===== src/rtl/mil_pkg.sv =====
// MIL-STD-1553 receive shared definitions.
// Timing constants are shared with the transmitter.
package mil_pkg;

  typedef enum logic [2:0] {
    ST_IDLE,
    ST_SYNC1,
    ST_SYNC2,
    ST_DATA,
    ST_DONE
  } rx_state_e;

  localparam int CLK_PER_BIT_DEF = 50;
  localparam int SYNC_TOL        = 10;
  localparam int RESYNC_WIN      = 5;

  function automatic int half_of(input int cpb);
    return cpb / 2;
  endfunction

  function automatic int sync_nom_of(input int cpb);
    return 3 * (cpb / 2);
  endfunction

  localparam int H        = half_of(CLK_PER_BIT_DEF);
  localparam int SYNC_NOM = 3 * H;
  localparam int SYNC_MIN = SYNC_NOM - SYNC_TOL;
  localparam int SYNC_MAX = SYNC_NOM + SYNC_TOL;

endpackage


===== src/rtl/mil_rx_line.sv =====
// Two-flop synchronizers on RXP/RXN and
// decode of the line into +, - or idle.
module mil_rx_line (
  input  logic clk,
  input  logic rst_n,
  input  logic RXP,
  input  logic RXN,
  output logic level_p,
  output logic level_n,
  output logic level_idle
);

  logic [1:0] p_sync;
  logic [1:0] n_sync;

  always_ff @(posedge clk or negedge rst_n) begin
    if (!rst_n) begin
      p_sync <= 2'b00;
      n_sync <= 2'b00;
    end else begin
      p_sync <= {p_sync[0], RXP};
      n_sync <= {n_sync[0], RXN};
    end
  end

  assign level_p    = p_sync[1] & ~n_sync[1];
  assign level_n    = ~p_sync[1] & n_sync[1];
  assign level_idle = ~(level_p | level_n);

endmodule


===== src/rtl/mil_rxd.sv =====
// MIL-STD-1553 Manchester word receiver:
// sync detection, bit recovery with resync, parity.
module mil_rxd
  import mil_pkg::*;
#(
  parameter int CLK_PER_BIT = 50
) (
  input  logic        clk,
  input  logic        rst_n,
  input  logic        RXP,
  input  logic        RXN,
  output logic [15:0] dat,
  output logic        CW_RX,
  output logic        DW_RX,
  output logic        ok_rx,
  output logic        err_rx,
  output logic        en_rx
);

  localparam int HB    = half_of(CLK_PER_BIT);
  localparam int S_NOM = sync_nom_of(CLK_PER_BIT);
  localparam int S_MIN = S_NOM - SYNC_TOL;
  localparam int S_MAX = S_NOM + SYNC_TOL;
  localparam int W     = $clog2(S_MAX + 2);

  localparam logic [W-1:0] T_S1   = W'(HB / 2);
  localparam logic [W-1:0] T_S2   = W'(HB + HB / 2);
  localparam logic [W-1:0] T_H    = W'(HB);
  localparam logic [W-1:0] T_RLO  = W'(HB - RESYNC_WIN);
  localparam logic [W-1:0] T_RHI  = W'(HB + RESYNC_WIN);
  localparam logic [W-1:0] T_LAST = W'(CLK_PER_BIT - 1);
  localparam logic [W-1:0] R_MIN  = W'(S_MIN);
  localparam logic [W-1:0] R_MAX  = W'(S_MAX);
  localparam logic [W-1:0] R_NOM1 = W'(S_NOM - 1);

  logic level_p;
  logic level_n;
  logic level_idle;

  mil_rx_line u_line (
    .clk        (clk),
    .rst_n      (rst_n),
    .RXP        (RXP),
    .RXN        (RXN),
    .level_p    (level_p),
    .level_n    (level_n),
    .level_idle (level_idle)
  );

  rx_state_e   state;
  logic [W-1:0] run;
  logic [W-1:0] btmr;
  logic [4:0]  bcnt;
  logic [15:0] dat_shift;
  logic        sync_cw;
  logic        first_p;
  logic        man_err;
  logic        par;
  logic        prev_p;
  logic        prev_n;

  logic opp;
  logic changed;
  logic in_win;
  logic at_smp;

  // opp: the level opposite to the first sync half
  assign opp     = sync_cw ? level_n : level_p;
  assign changed = (level_p & prev_n) | (level_n & prev_p);
  assign in_win  = (btmr >= T_RLO) && (btmr <= T_RHI);
  assign at_smp  = (btmr == T_S1) || (btmr == T_S2);
  assign en_rx   = (state != ST_IDLE);

  always_ff @(posedge clk or negedge rst_n) begin
    if (!rst_n) begin
      state     <= ST_IDLE;
      run       <= '0;
      btmr      <= '0;
      bcnt      <= '0;
      dat_shift <= '0;
      sync_cw   <= 1'b0;
      first_p   <= 1'b0;
      man_err   <= 1'b0;
      par       <= 1'b0;
      prev_p    <= 1'b0;
      prev_n    <= 1'b0;
      dat       <= '0;
      CW_RX     <= 1'b0;
      DW_RX     <= 1'b0;
      ok_rx     <= 1'b0;
      err_rx    <= 1'b0;
    end else begin
      ok_rx  <= 1'b0;
      err_rx <= 1'b0;
      prev_p <= level_p;
      prev_n <= level_n;
      unique case (state)
        ST_IDLE: begin
          if (!level_idle) begin
            state   <= ST_SYNC1;
            run     <= '0;
            sync_cw <= level_p;
          end
        end
        ST_SYNC1: begin
          if (level_idle || run > R_MAX ||
              (opp && run < R_MIN)) begin
            state  <= ST_IDLE;
            err_rx <= 1'b1;
          end else if (opp) begin
            state <= ST_SYNC2;
            run   <= '0;
          end else begin
            run <= run + 1'b1;
          end
        end
        ST_SYNC2: begin
          if (level_idle || (!opp && run < R_MIN)) begin
            state  <= ST_IDLE;
            err_rx <= 1'b1;
          end else if (!opp || run == R_NOM1) begin
            state     <= ST_DATA;
            btmr      <= '0;
            bcnt      <= '0;
            man_err   <= 1'b0;
            par       <= 1'b0;
            dat_shift <= '0;
          end else begin
            run <= run + 1'b1;
          end
        end
        ST_DATA: begin
          if (level_idle && at_smp) begin
            state  <= ST_IDLE;
            err_rx <= 1'b1;
          end else begin
            if (btmr == T_S1) first_p <= level_p;
            if (btmr == T_S2) begin
              if (first_p == level_p) man_err <= 1'b1;
              par <= par ^ first_p;
              if (bcnt < 5'd16)
                dat_shift <= {dat_shift[14:0], first_p};
            end
            if (btmr == T_LAST) begin
              btmr <= '0;
              bcnt <= bcnt + 5'd1;
              if (bcnt == 5'd16) state <= ST_DONE;
            end else if (changed && in_win) begin
              btmr <= T_H;
            end else begin
              btmr <= btmr + 1'b1;
            end
          end
        end
        ST_DONE: begin
          dat   <= dat_shift;
          CW_RX <= sync_cw;
          DW_RX <= ~sync_cw;
          if (!man_err && par) ok_rx  <= 1'b1;
          else                 err_rx <= 1'b1;
          // next sync is timed from the nominal bit boundary
          if (level_idle) begin
            state <= ST_IDLE;
          end else begin
            state   <= ST_SYNC1;
            run     <= W'(1);
            sync_cw <= level_p;
          end
        end
        default: state <= ST_IDLE;
      endcase
    end
  end

endmodule


===== config.mk =====
export PLATFORM = asap7
export DESIGN_NAME = mil_rxd
export DESIGN_NICKNAME = d
export VERILOG_FILES = /design/src/rtl/mil_pkg.sv /design/src/rtl/mil_rx_line.sv /design/src/rtl/mil_rxd.sv
export SDC_FILE = /design/constraint.sdc
export NUM_CORES = 1
export LEC_CHECK = 0
export BUFFER_PORTS_ARGS = -buffer_cell BUFx2_ASAP7_75t_R
export CAP_MARGIN = 20
export CORE_AREA = 1 1 11.6 11.8
export CORNER = TC
export DETAILED_ROUTE_END_ITERATION = 10
export DIE_AREA = 0 0 12.6 12.8
export HOLD_SLACK_MARGIN = 8.0
export PLACE_DENSITY = 0.69
export SYNTH_ARGS = -nofsm -noshare
export SYNTH_HDL_FRONTEND = slang
export SYNTH_SLANG_ARGS = --single-unit

===== constraint.sdc =====
# times in ps, capacitances in fF
create_clock -name clk -period 430 [get_ports clk]
set_input_delay 43 -clock clk [delete_from_list [all_inputs] [get_ports clk]]
set_output_delay 43 -clock clk [all_outputs]
set_load 0.5 [all_outputs]

==> results.md, run 1 <==
- Switching power total: 0.000297 W
- Count of final setup violators: 0
- Sequential fraction of the synthesis area: 46.9%
- Pint: 0.000439 W
- Simple-Gate Fraction of Synth Area: 21.3%
- Worst-skew pair later-pin latency: 66 ps
- HP Class: in -> async
- Root Buffer: BUFx2
- Synth warnings: 1
- Vias in the first global route: 3,412
- Sink Count: 68
- Final hold vios: 0
- Top post-synthesis cells by area: DFFASRHQNx1 (47%), OA21x2 (5.8%), INVx1 (4.9%)
- Max clock buf depth: 2
- Synth cell types: 38
- CP startpoint kind: flop
- Post-DP HPWL: 704 um
- Max_cap viols: 0
- Post-synthesis adder-cell area fraction: 0%
- Worst-path fanout max: 19
- Cell Area, Synth: 55.0 sq um
- DRT M2 WL: 381 um
- Compound-gate portion of the synthesized area: 22.2%
- Xor and xnor area share after synthesis: 0.901%
- Fin crit share: 85.1%
- VDD IR max: 0.00469 V
- PortBufs: 24
- Die Ht: 12.8 um
- Syn avg cell area: 0.142 sq um
- Post-layout min period: 366 ps
- Die width: 12.6 um
- Grt total ovfl: 0
- Final Max Tran Viols: 0
- Largest area contributor in the netlist: DFFASRHQNx1
- N_diodes: 0
- CTS tree: built
- Post-synth top cells: DFFASRHQNx1 (68), INVx1 (61), OA21x2 (31)
- DR pass1 iterations: 4
- Yosys reg bits: 68
- WL/cell: 1.73 um
- Area delta synth->final: 13.4%
- Area fraction of the dominant cell type after synthesis: 46.9%
- Clk_skew: 7.04 ps
- Final GP Congestion: 0.567
- Crit Path Class: reg -> reg
- Power Density: 11,800 nW/um^2
- Synth Flop Type: DFFASRHQNx1
- Num CTS Buffers: 9
- Vias: 3,818
- Final #Nets: 486
- Sw frac: 40.3%
- Combinational cell fraction of total power: 47.0%
- Leak Pwr: 41.6 nW
- Row count: 39
- Clk pwr share: 15.3%
- Rel. slew slack: 51.0%
- Critical Path RT: 477 ps
- M4 wire len: 81 um
- Cell Area, Placed: 60.4 sq um
- Worst-path clk slew: 38 ps
- Largest family of logic cells by synthesized area: compound AO/OA/AOI/OAI gates
- Fmax: 2730 MHz
- Core area: 111 sq um
- Slew @ Worst Pin: 157 ps
- Gate Count Post-Synth: 387
- Final wirelength: 979 um
- Post-route cell area: 62.4 sq um
- Cell with the most instances after synthesis: DFFASRHQNx1
- PostCTS Resize Cnt: 0
- Post-CTS Setup Bufs: 0
- Largest net degree at the start of global routing: 36
- Die area: 161 sq um
- CP Capture Type: flop
- Antenna Nets Post-Route: 0
- Number of I/O pins: 25
- Outcome: complete, no violations
- H-tree levels: 3
- Initial Util: 49.6%
- FFs w/ async S/R, synth: 100%
- Sequential Power Share: 37.7%
- # DRC: 0
- M3 WL: 497 um
- Share of cells above drive strength 1: 25.3%
- CP arrival: 413 ps
- All-layer global routing usage: 7.70%
- 1st-iter DRT viols: 120
- RSZ-0062 raised after global routing: no
- Fin Setup TNS: 0 ps
- Global-route wire length before repair: 1640 um
- Mean number of vias per cell: 6.76
-- routing by layer --
metal  GRT usage (%)  part of all wire, %  up-vias
M1                 -                    -     1457
M2              18.0                   39     2143
M3              15.5                   51      199
M4              2.26                  8.3       19
M5              1.94                  1.9        0
M6                 0                    0        0
M7                 0                    0        -
-- logic make-up (layout without fill, tap and decap cells) --
kind of cell / after synthesis / count (layout)
buf+inv: 82 / 115
compound gates: 109 / 109
xor+xnor: 3 / 3
simple gates: 124 / 124
other cells: 1 / 68
flops: 68 / 68
-- path summary, 6_finish.rpt --
kind	slack (ps)	startpoint	to	cells past startpoint
max	64	state[0]	dat_shift[1]	6
min	12	rst_n	dat[3]	2
max reg2reg	64	state[0]	dat_shift[1]	6
min reg2reg	45	u_line.n_sync[0]	u_line.n_sync[1]	1
max in group asynchronous	298	rst_n	par	3
min in group clk	25	RXN	u_line.n_sync[0]	4
-- stage by stage --
stage          cells  total power [W]  hold slack, ps  util [%]  worst slack [ps]
5_1_grt          565         0.000768            14.3      56.2              53.5
4_1_cts          565         0.000738            14.8      56.2              67.6
6_report         565         0.000735            12.5      56.2              64.0
2_1_floorplan    454         0.000569            21.8         -               101
3_3_place_gp     542         0.000624            47.2      54.5              77.6
3_5_place_dp     542         0.000627            47.5      54.5              74.7
-- flip-flops by register name, indices dropped and copies added, names as in the netlist, 2 cells and up --
name           count
dat_shift         16
bcnt               5
u_line.p_sync      2
state              3
u_line.n_sync      2
run                7
btmr               7
dat               16
-- critical path, cell delays in order (launching register included) --
cell         delay (ps)
DFFASRHQNx1          90
INVx2                30
OR3x1                44
AO221x1              56
BUFx3                45
NAND2x2              47
AO21x1               30
-- power by group through the flow --
stage	combinational, W	sequential [W]	clock, W
6_report	0.000346	0.000277	0.000113
5_1_grt	0.000365	0.000281	0.000121
4_1_cts	0.000346	0.000277	0.000115
3_5_place_dp	0.000345	0.000282	0
3_3_place_gp	0.000342	0.000282	0
2_1_floorplan	0.000302	0.000267	0
-- placed cells by master, fill, tap and decap left out, types with 4 or more instances in the layout --
cell type | synthesis | layout
AND5x1 | 4 | 4
AO21x1 | 22 | 22
OA21x2 | 31 | 31
AOI21x1 | 9 | 9
BUFx2 | 8 | 42
OR4x1 | 10 | 10
OR5x1 | 4 | 4
DFFASRHQNx1 | 68 | 68
TIEHIx1 | 1 | 68
AND2x2 | 15 | 15
OAI21x1 | 15 | 15
OR3x1 | 18 | 18
INVx3 | 2 | 4
NOR2x1 | 10 | 10
OA211x2 | 13 | 13
AND4x1 | 14 | 14
AO221x1 | 5 | 5
INVx1 | 61 | 61
NAND2x1 | 28 | 28
BUFx3 | 3 | 4
AOI211x1 | 4 | 4
AND3x1 | 14 | 14
-- area by class of cell --
class | instances | area [sq um]
Multi-Input combinational cell | 236 | 24.4
Tap cell | 78 | 2.27
Clock buffer | 13 | 1.18
Timing Repair Buffer | 35 | 2.61
Tie cell | 68 | 2.97
Fill cell | 560 | 48.5
Sequential cell | 68 | 25.8
Inverter | 64 | 2.87
Clock inverter | 3 | 0.233
-- timing repair --
action,in CTS,in global routing
hold buffers,7,0
endpoints found under the hold margin,36,0
setup endpoints to repair,0,0
No activity file was read; power rests on OpenSTA's default activity.
==> run 2: changes to the inputs <==
- ABC_CLOCK_PERIOD_IN_PS: not set -> 430
- BUFFER_PORTS_ARGS: -buffer_cell BUFx2_ASAP7_75t_R -> not set
- CORE_AREA: 1 1 11.6 11.8 -> 1 1 14.9 15.1
- DIE_AREA: 0 0 12.6 12.8 -> 0 0 15.9 16.1
- DONT_BUFFER_PORTS: not set -> 1
- PLACE_DENSITY: 0.69 -> not set
==> run 2 against run 1 <==
  * Sequential power is essentially flat
  * Count of clock-buffer cells in the layout down 1
  * Largest cell class unchanged
  * Largest power group unchanged
  * Setup slack worse by 3.4 ps
  * Cell count increased by 0.71%
  * Clock power up 20%
  * Total power decreased by 0.29%
  * Worst hold slack better by 0.56 ps
  * Highest routed layer unchanged
  * Flip-flop and latch count unchanged
  * Maximum frequency down 0.92%
  * Critical path type unchanged
  * Register-to-register slack got worse by 3 ps
  * Via count increased by 0.50%
  * Design area is 0.51% lower
==> results.md, run 2 (same netlist as run 1, synthesis figures left out) <==
- PortBufs: 0 (-100%)
- Max stage delay on crit path: 89 ps (-2 ps)
- Global-route wire length before repair: 1670 um (+1.9%)
- Max clock buf depth: 2 (unchanged)
- HP Class: in -> reg
- Area delta synth->final: 12.8%
- Fin crit share: 85.9% (+0.79 points)
- CTS tree: built
- All-layer global routing usage: 5.04% (-2.7 points)
- CP startpoint kind: flop
- Post-DP HPWL: 725 um (+3.0%)
- VDD IR max: 0.00244 V (-48%)
- Outcome: complete, no violations
- Delay-heaviest family, CP: compound AO/OA/AOI/OAI gates
- Slew @ Worst Pin: 172 ps (+15.7 ps)
- N_diodes: 0 (unchanged)
- Final Max Tran Viols: 0 (unchanged)
- Die Ht: 16.1 um (+26%)
- RSZ-0062 raised after global routing: no
- Sink Count: 68 (unchanged)
- DRT M2 WL: 414 um (+8.7%)
- Num CTS Buffers: 9 (unchanged)
- M4 wire len: 95 um (+17%)
- Row count: 51 (+31%)
- Slowest CP cell: DFFASRHQNx1
- Worst hold slack: 13.1 ps (+0.564 ps)
- Post-layout min period: 369 ps (+3.40 ps)
- Worst R2R Start: state[0]
- Core area: 190 sq um (+72%)
- Number of I/O pins: 25 (unchanged)
- Root Buffer: BUFx4
- Vias in the first global route: 3,367 (-1.3%)
- Grt total ovfl: 0 (unchanged)
- WHS Path Cells: 3
- Critical Path RT: 476 ps (about the same)
- Fin Setup TNS: 0 ps (unchanged)
- Final #Nets: 466 (-4.1%)
- Final GP Congestion: 0.541 (-4.5%)
- Final wirelength: 1030 um (+5.4%)
- Rel. slew slack: 46.1% (-4.9 points)
- Largest net degree at the start of global routing: 41 (+14%)
- 1st-iter DRT viols: 121 (+0.83%)
- Post-CTS Setup Bufs: 0 (unchanged)
- M3 WL: 500 um (+0.60%)
- Worst-path fanout max: 17 (-2)
- Final hold vios: 0 (unchanged)
- CP Capture Type: flop
- Biggest regs: dat: 16 flops, dat_shift: 16 flops
- Worst path bufs/invs: 2 (unchanged)
- Power Density: 11,800 nW/um^2 (+0.23%)
- H-tree levels: 3 (unchanged)
- Die area: 256 sq um (+59%)
- CP arrival: 415 ps (+3 ps)
- WL/cell: 1.81 um (+4.7%)
- Crit Reg-Reg Endpoint: dat_shift[7]
- Mean number of vias per cell: 6.74 (-0.21%)
- Leak Pwr: 40.9 nW (-1.7%)
- Commonest non-fill, non-tap cells in the layout: DFFASRHQNx1 (68), TIEHIx1 (68), INVx1 (61)
- Worst-path clk slew: 24 ps (-14 ps)
- Max_cap viols: 0 (unchanged)
- Initial Util: 28.9% (-21 points)
- Count of final setup violators: 0 (unchanged)
- DR pass1 iterations: 4 (unchanged)
- Antenna Nets Post-Route: 0 (unchanged)
- Crit Path Class: reg -> reg
- R2R cell count: 6 (unchanged)
- Cell Chain, Critical Path: INVx2 > OR3x1 > AO221x1 > BUFx3 > NAND2x2 > AO21x1
- Hold wc startpoint: RXP
- Reg2Reg Setup Slack: 61 ps (-3 ps)
- Clk_skew: 4.29 ps (-2.75 ps)
- Vias: 3,837 (+0.50%)
- Die width: 15.9 um (+26%)
- Worst-skew pair later-pin latency: 64 ps (-2 ps)
- # DRC: 0 (unchanged)
- Fmax: 2710 MHz (-0.92%)
- Share of cells above drive strength 1: 22.1% (-3.2 points)
- Hold Path Sink: u_line.p_sync[0]
-- run 2: layout make-up --
type                       instances  area [sq um]
multi-input combinational        236          24.4
inverter                          64          2.87
clock inverter                     4         0.365
fill                             850           128
timing repair buffer              15          1.24
clock buffer                      12          1.40
tap                              102          2.97
sequential                        68          25.8
tie                               68          2.97
-- run 2: tightest hold or removal path: stages --
cell	delay, ps
BUFx2	15
BUFx2	17
BUFx2	17
-- run 2: worst max path at each step --
stage                     start      endpoint  slack (ps)  depth (start not counted)
6_report               state[0]  dat_shift[7]          61                          6
5_1_grt                state[2]  dat_shift[7]          51                          6
4_1_cts        u_line.n_sync[1]        run[0]          65                          6
3_5_place_dp   u_line.n_sync[1]        run[0]          65                          6
3_3_place_gp   u_line.n_sync[1]        run[0]          73                          6
2_1_floorplan          state[2]        run[6]         101                          8
-- run 2: power breakdown --
group	leakage [nW]	switching, W	internal [W]
Combinational	27.8	0.000176	0.000144
Sequential	10.9	0.0000495	0.000228
Clock	2.19	0.0000719	0.0000640
-- run 2: timing repair --
action / 4_1_cts / 5_1_grt
hold endpoints to repair: 70 / 11
endpoints found under the setup margin: 0 / 0
hold buffers: 10 / 2
-- run 2: metal layers --
layer | GRT usage, % | part of all wire (%)
M2 | 12.3 | 40
M3 | 9.53 | 48
M4 | 1.64 | 9.2
M5 | 1.31 | 2.1
M6 | 0 | 0
M7 | 0 | 0
-- run 2: through the flow --
step	instances	cell area, sq um	worst slack, ps	total power (W)	util (%)
4_1_cts	567	61.9	64.7	0.000737	32.5
5_1_grt	569	62.0	51.0	0.000764	32.6
2_1_floorplan	454	57.9	101	0.000569	-
3_3_place_gp	541	59.3	73.5	0.000593	31.2
6_report	569	62.0	60.6	0.000733	32.6
3_5_place_dp	541	59.3	65.1	0.000596	31.2
==> run 3: changes to the inputs <==
- ABC_CLOCK_PERIOD_IN_PS: 430 -> 420
- clock period: 430 -> 420 ps (I/O delays scaled with it)
==> run 3 against run 2 <==
  * Sequential power is essentially flat
  * Design area rose by 0.14%
  * Clock skew barely moved
  * Non-clock buffer count up 2
  * Total power grew 1.7%
  * Register-to-register slack worse by 5 ps
  * Critical path type unchanged
  * Die area unchanged
  * Core utilization about the same
  * Cell count grew 0.35%
  * Highest routed layer unchanged
  * Sequential share of layout area fell by 0.059 points
  * Flip-flop and latch count unchanged
==> results.md, run 3 (same netlist as run 1, synthesis figures left out) <==
- All-layer global routing usage: 5.03% (-0.012 points)
- Commonest non-fill, non-tap cells in the layout: DFFASRHQNx1 (68), TIEHIx1 (68), INVx1 (61)
- Util after Layout: 32.6% (+0.046 points)
- Max stage delay on crit path: 85 ps (-4 ps)
- Reg2Reg Setup Slack: 55 ps (-5 ps)
- Worst-path clk slew: 24 ps (about the same)
- Worst-skew pair later-pin latency: 65 ps (about the same)
- Post-CTS Setup Bufs: 0 (unchanged)
- Core area: 190 sq um (unchanged)
- Post-DP HPWL: 727 um (+0.23%)
- Fin crit share: 86.9% (+0.96 points)
- Worst path bufs/invs: 1 (-1)
- H-tree levels: 3 (unchanged)
- CP Capture Type: flop
- Power Density: 12,000 nW/um^2 (+1.6%)
- Root Buffer: BUFx4
- Vias: 3,717 (-3.1%)
- Global-route wire length before repair: 1660 um (-0.48%)
- DR pass1 iterations: 2 (-2)
- RSZ-0062 raised after global routing: no
- Pint: 0.000439 W (+0.70%)
- Area delta synth->final: 13.0%
- Sink Count: 68 (unchanged)
- Post-layout min period: 365 ps (-4.58 ps)
- Fin Setup TNS: 0 ps (unchanged)
- Worst R2R Start: state[2]
- HP Class: in -> async
- Grt total ovfl: 0 (unchanged)
- Antenna Nets Post-Route: 0 (unchanged)
- Initial Util: 28.9% (unchanged)
- PortBufs: 0 (unchanged)
- Max_cap viols: 0 (unchanged)
- CP arrival: 412 ps (-3 ps)
- Clk pwr share: 17.9% (-0.6 points)
- Worst-path fanout max: 8 (-9)
- Vias in the first global route: 3,472 (+3.1%)
- Rel. slew slack: 23.9% (-22 points)
- Final hold vios: 0 (unchanged)
- Slew @ Worst Pin: 243 ps (+71.1 ps)
- Final GP Congestion: 0.566 (+4.5%)
- CTS tree: built
- Largest net degree at the start of global routing: 58 (+41%)
- # DRC: 0 (unchanged)
- Critical Path RT: 467 ps (-9 ps)
- Num CTS Buffers: 9 (unchanged)
- Biggest regs: dat: 16 flops, dat_shift: 16 flops
- VDD IR max: 0.00275 V (+13%)
- Cell Chain, Critical Path: INVx1 > OR3x1 > AO221x1 > AOI211x1 > OA211x2 > NOR2x1
- Row count: 51 (unchanged)
- Share of cells above drive strength 1: 22.4% (+0.33 points)
- Number of I/O pins: 25 (unchanged)
- Die area: 256 sq um (unchanged)
- 1st-iter DRT viols: 96 (-21%)
- # hold bufs at CTS: 13 (+3)
- Crit Path Class: reg -> reg
- Die Ht: 16.1 um (unchanged)
- WP depth: 6 (unchanged)
- Sequential Power Share: 37.6% (-0.2 points)
- N_diodes: 0 (unchanged)
- Switching power total: 0.000307 W (+3.2%)
- Final #Nets: 468 (+0.43%)
- Leak Pwr: 40.9 nW (+0.13%)
- Combinational cell fraction of total power: 44.5% (+0.9 points)
- WL/cell: 1.75 um (-3.3%)
- Die width: 15.9 um (unchanged)
- Sw frac: 41.1% (+0.60 points)
- Fmax: 2740 MHz (+1.3%)
- Clk_skew: 4.33 ps (+0.0426 ps)
- Final Max Tran Viols: 0 (unchanged)
- Slowest CP cell: DFFASRHQNx1
- Crit Reg-Reg Endpoint: run[0]
- Delay-heaviest family, CP: compound AO/OA/AOI/OAI gates
- R2R cell count: 6 (unchanged)
- Outcome: complete, no violations
- Max clock buf depth: 2 (unchanged)
- Final wirelength: 1000 um (-3.0%)
- Mean number of vias per cell: 6.51 (-3.5%)
- CP startpoint kind: flop
- Count of final setup violators: 0 (unchanged)
## run 3: through the flow
| stage | cells | setup slack, ps | instance area [sq um] | total power (W) | hold slack, ps |
|---|---|---|---|---|---|
| after floorplan | 454 | 90.9 | 57.9 | 0.000582 | 20.8 |
| after global placement | 542 | 65.4 | 59.4 | 0.000610 | 22.0 |
| after detailed placement | 542 | 57.2 | 59.4 | 0.000612 | 22.0 |
| after CTS | 571 | 56.2 | 62.1 | 0.000751 | 16.6 |
| after global routing | 571 | 44.1 | 62.1 | 0.000781 | 15.0 |
| final | 571 | 55.2 | 62.1 | 0.000746 | 18.9 |
## run 3: routing by layer
layer / vias to the layer above / track usage (%) / routed length [um]
M1: 1420 / - / -
M2: 2083 / 11.5 / 392
M3: 197 / 9.83 / 488
M4: 17 / 2.19 / 104
M5: 0 / 1.14 / 16
M6: 0 / 0 / 0
M7: - / 0 / 0
## run 3: cell type report
cell class	instances	area, sq um
flip-flops and latches	68	25.8
inverters	64	2.87
clock inverters	6	0.569
well taps	102	2.97
fillers	870	128
tie cells	68	2.97
clock buffers	10	1.12
repair buffers	17	1.40
multi-input cells	236	24.4
## run 3: power by group through the flow
stage | Sequential (W) | Combinational, W | Clock (W)
after floorplan | 0.000273 | 0.000309 | 0
after global placement | 0.000286 | 0.000324 | 0
after detailed placement | 0.000285 | 0.000327 | 0
after CTS | 0.000281 | 0.000333 | 0.000137
after global routing | 0.000285 | 0.000352 | 0.000144
final | 0.000281 | 0.000332 | 0.000133
## run 3: how the worst max path moves through the flow
| stage | endpoint | from | slack (ps) |
|---|---|---|---|
| after global placement | run[0] | u_line.n_sync[1] | 65 |
| after floorplan | run[6] | state[2] | 91 |
| final | run[0] | state[2] | 55 |
| after CTS | run[0] | u_line.n_sync[1] | 56 |
| after detailed placement | run[0] | u_line.n_sync[1] | 57 |
| after global routing | run[0] | u_line.n_sync[1] | 44 |
## run 3: tightest hold or removal path: stages
cell   delay [ps]
BUFx2          14
BUFx2          16
BUFx2          16
BUFx8          25
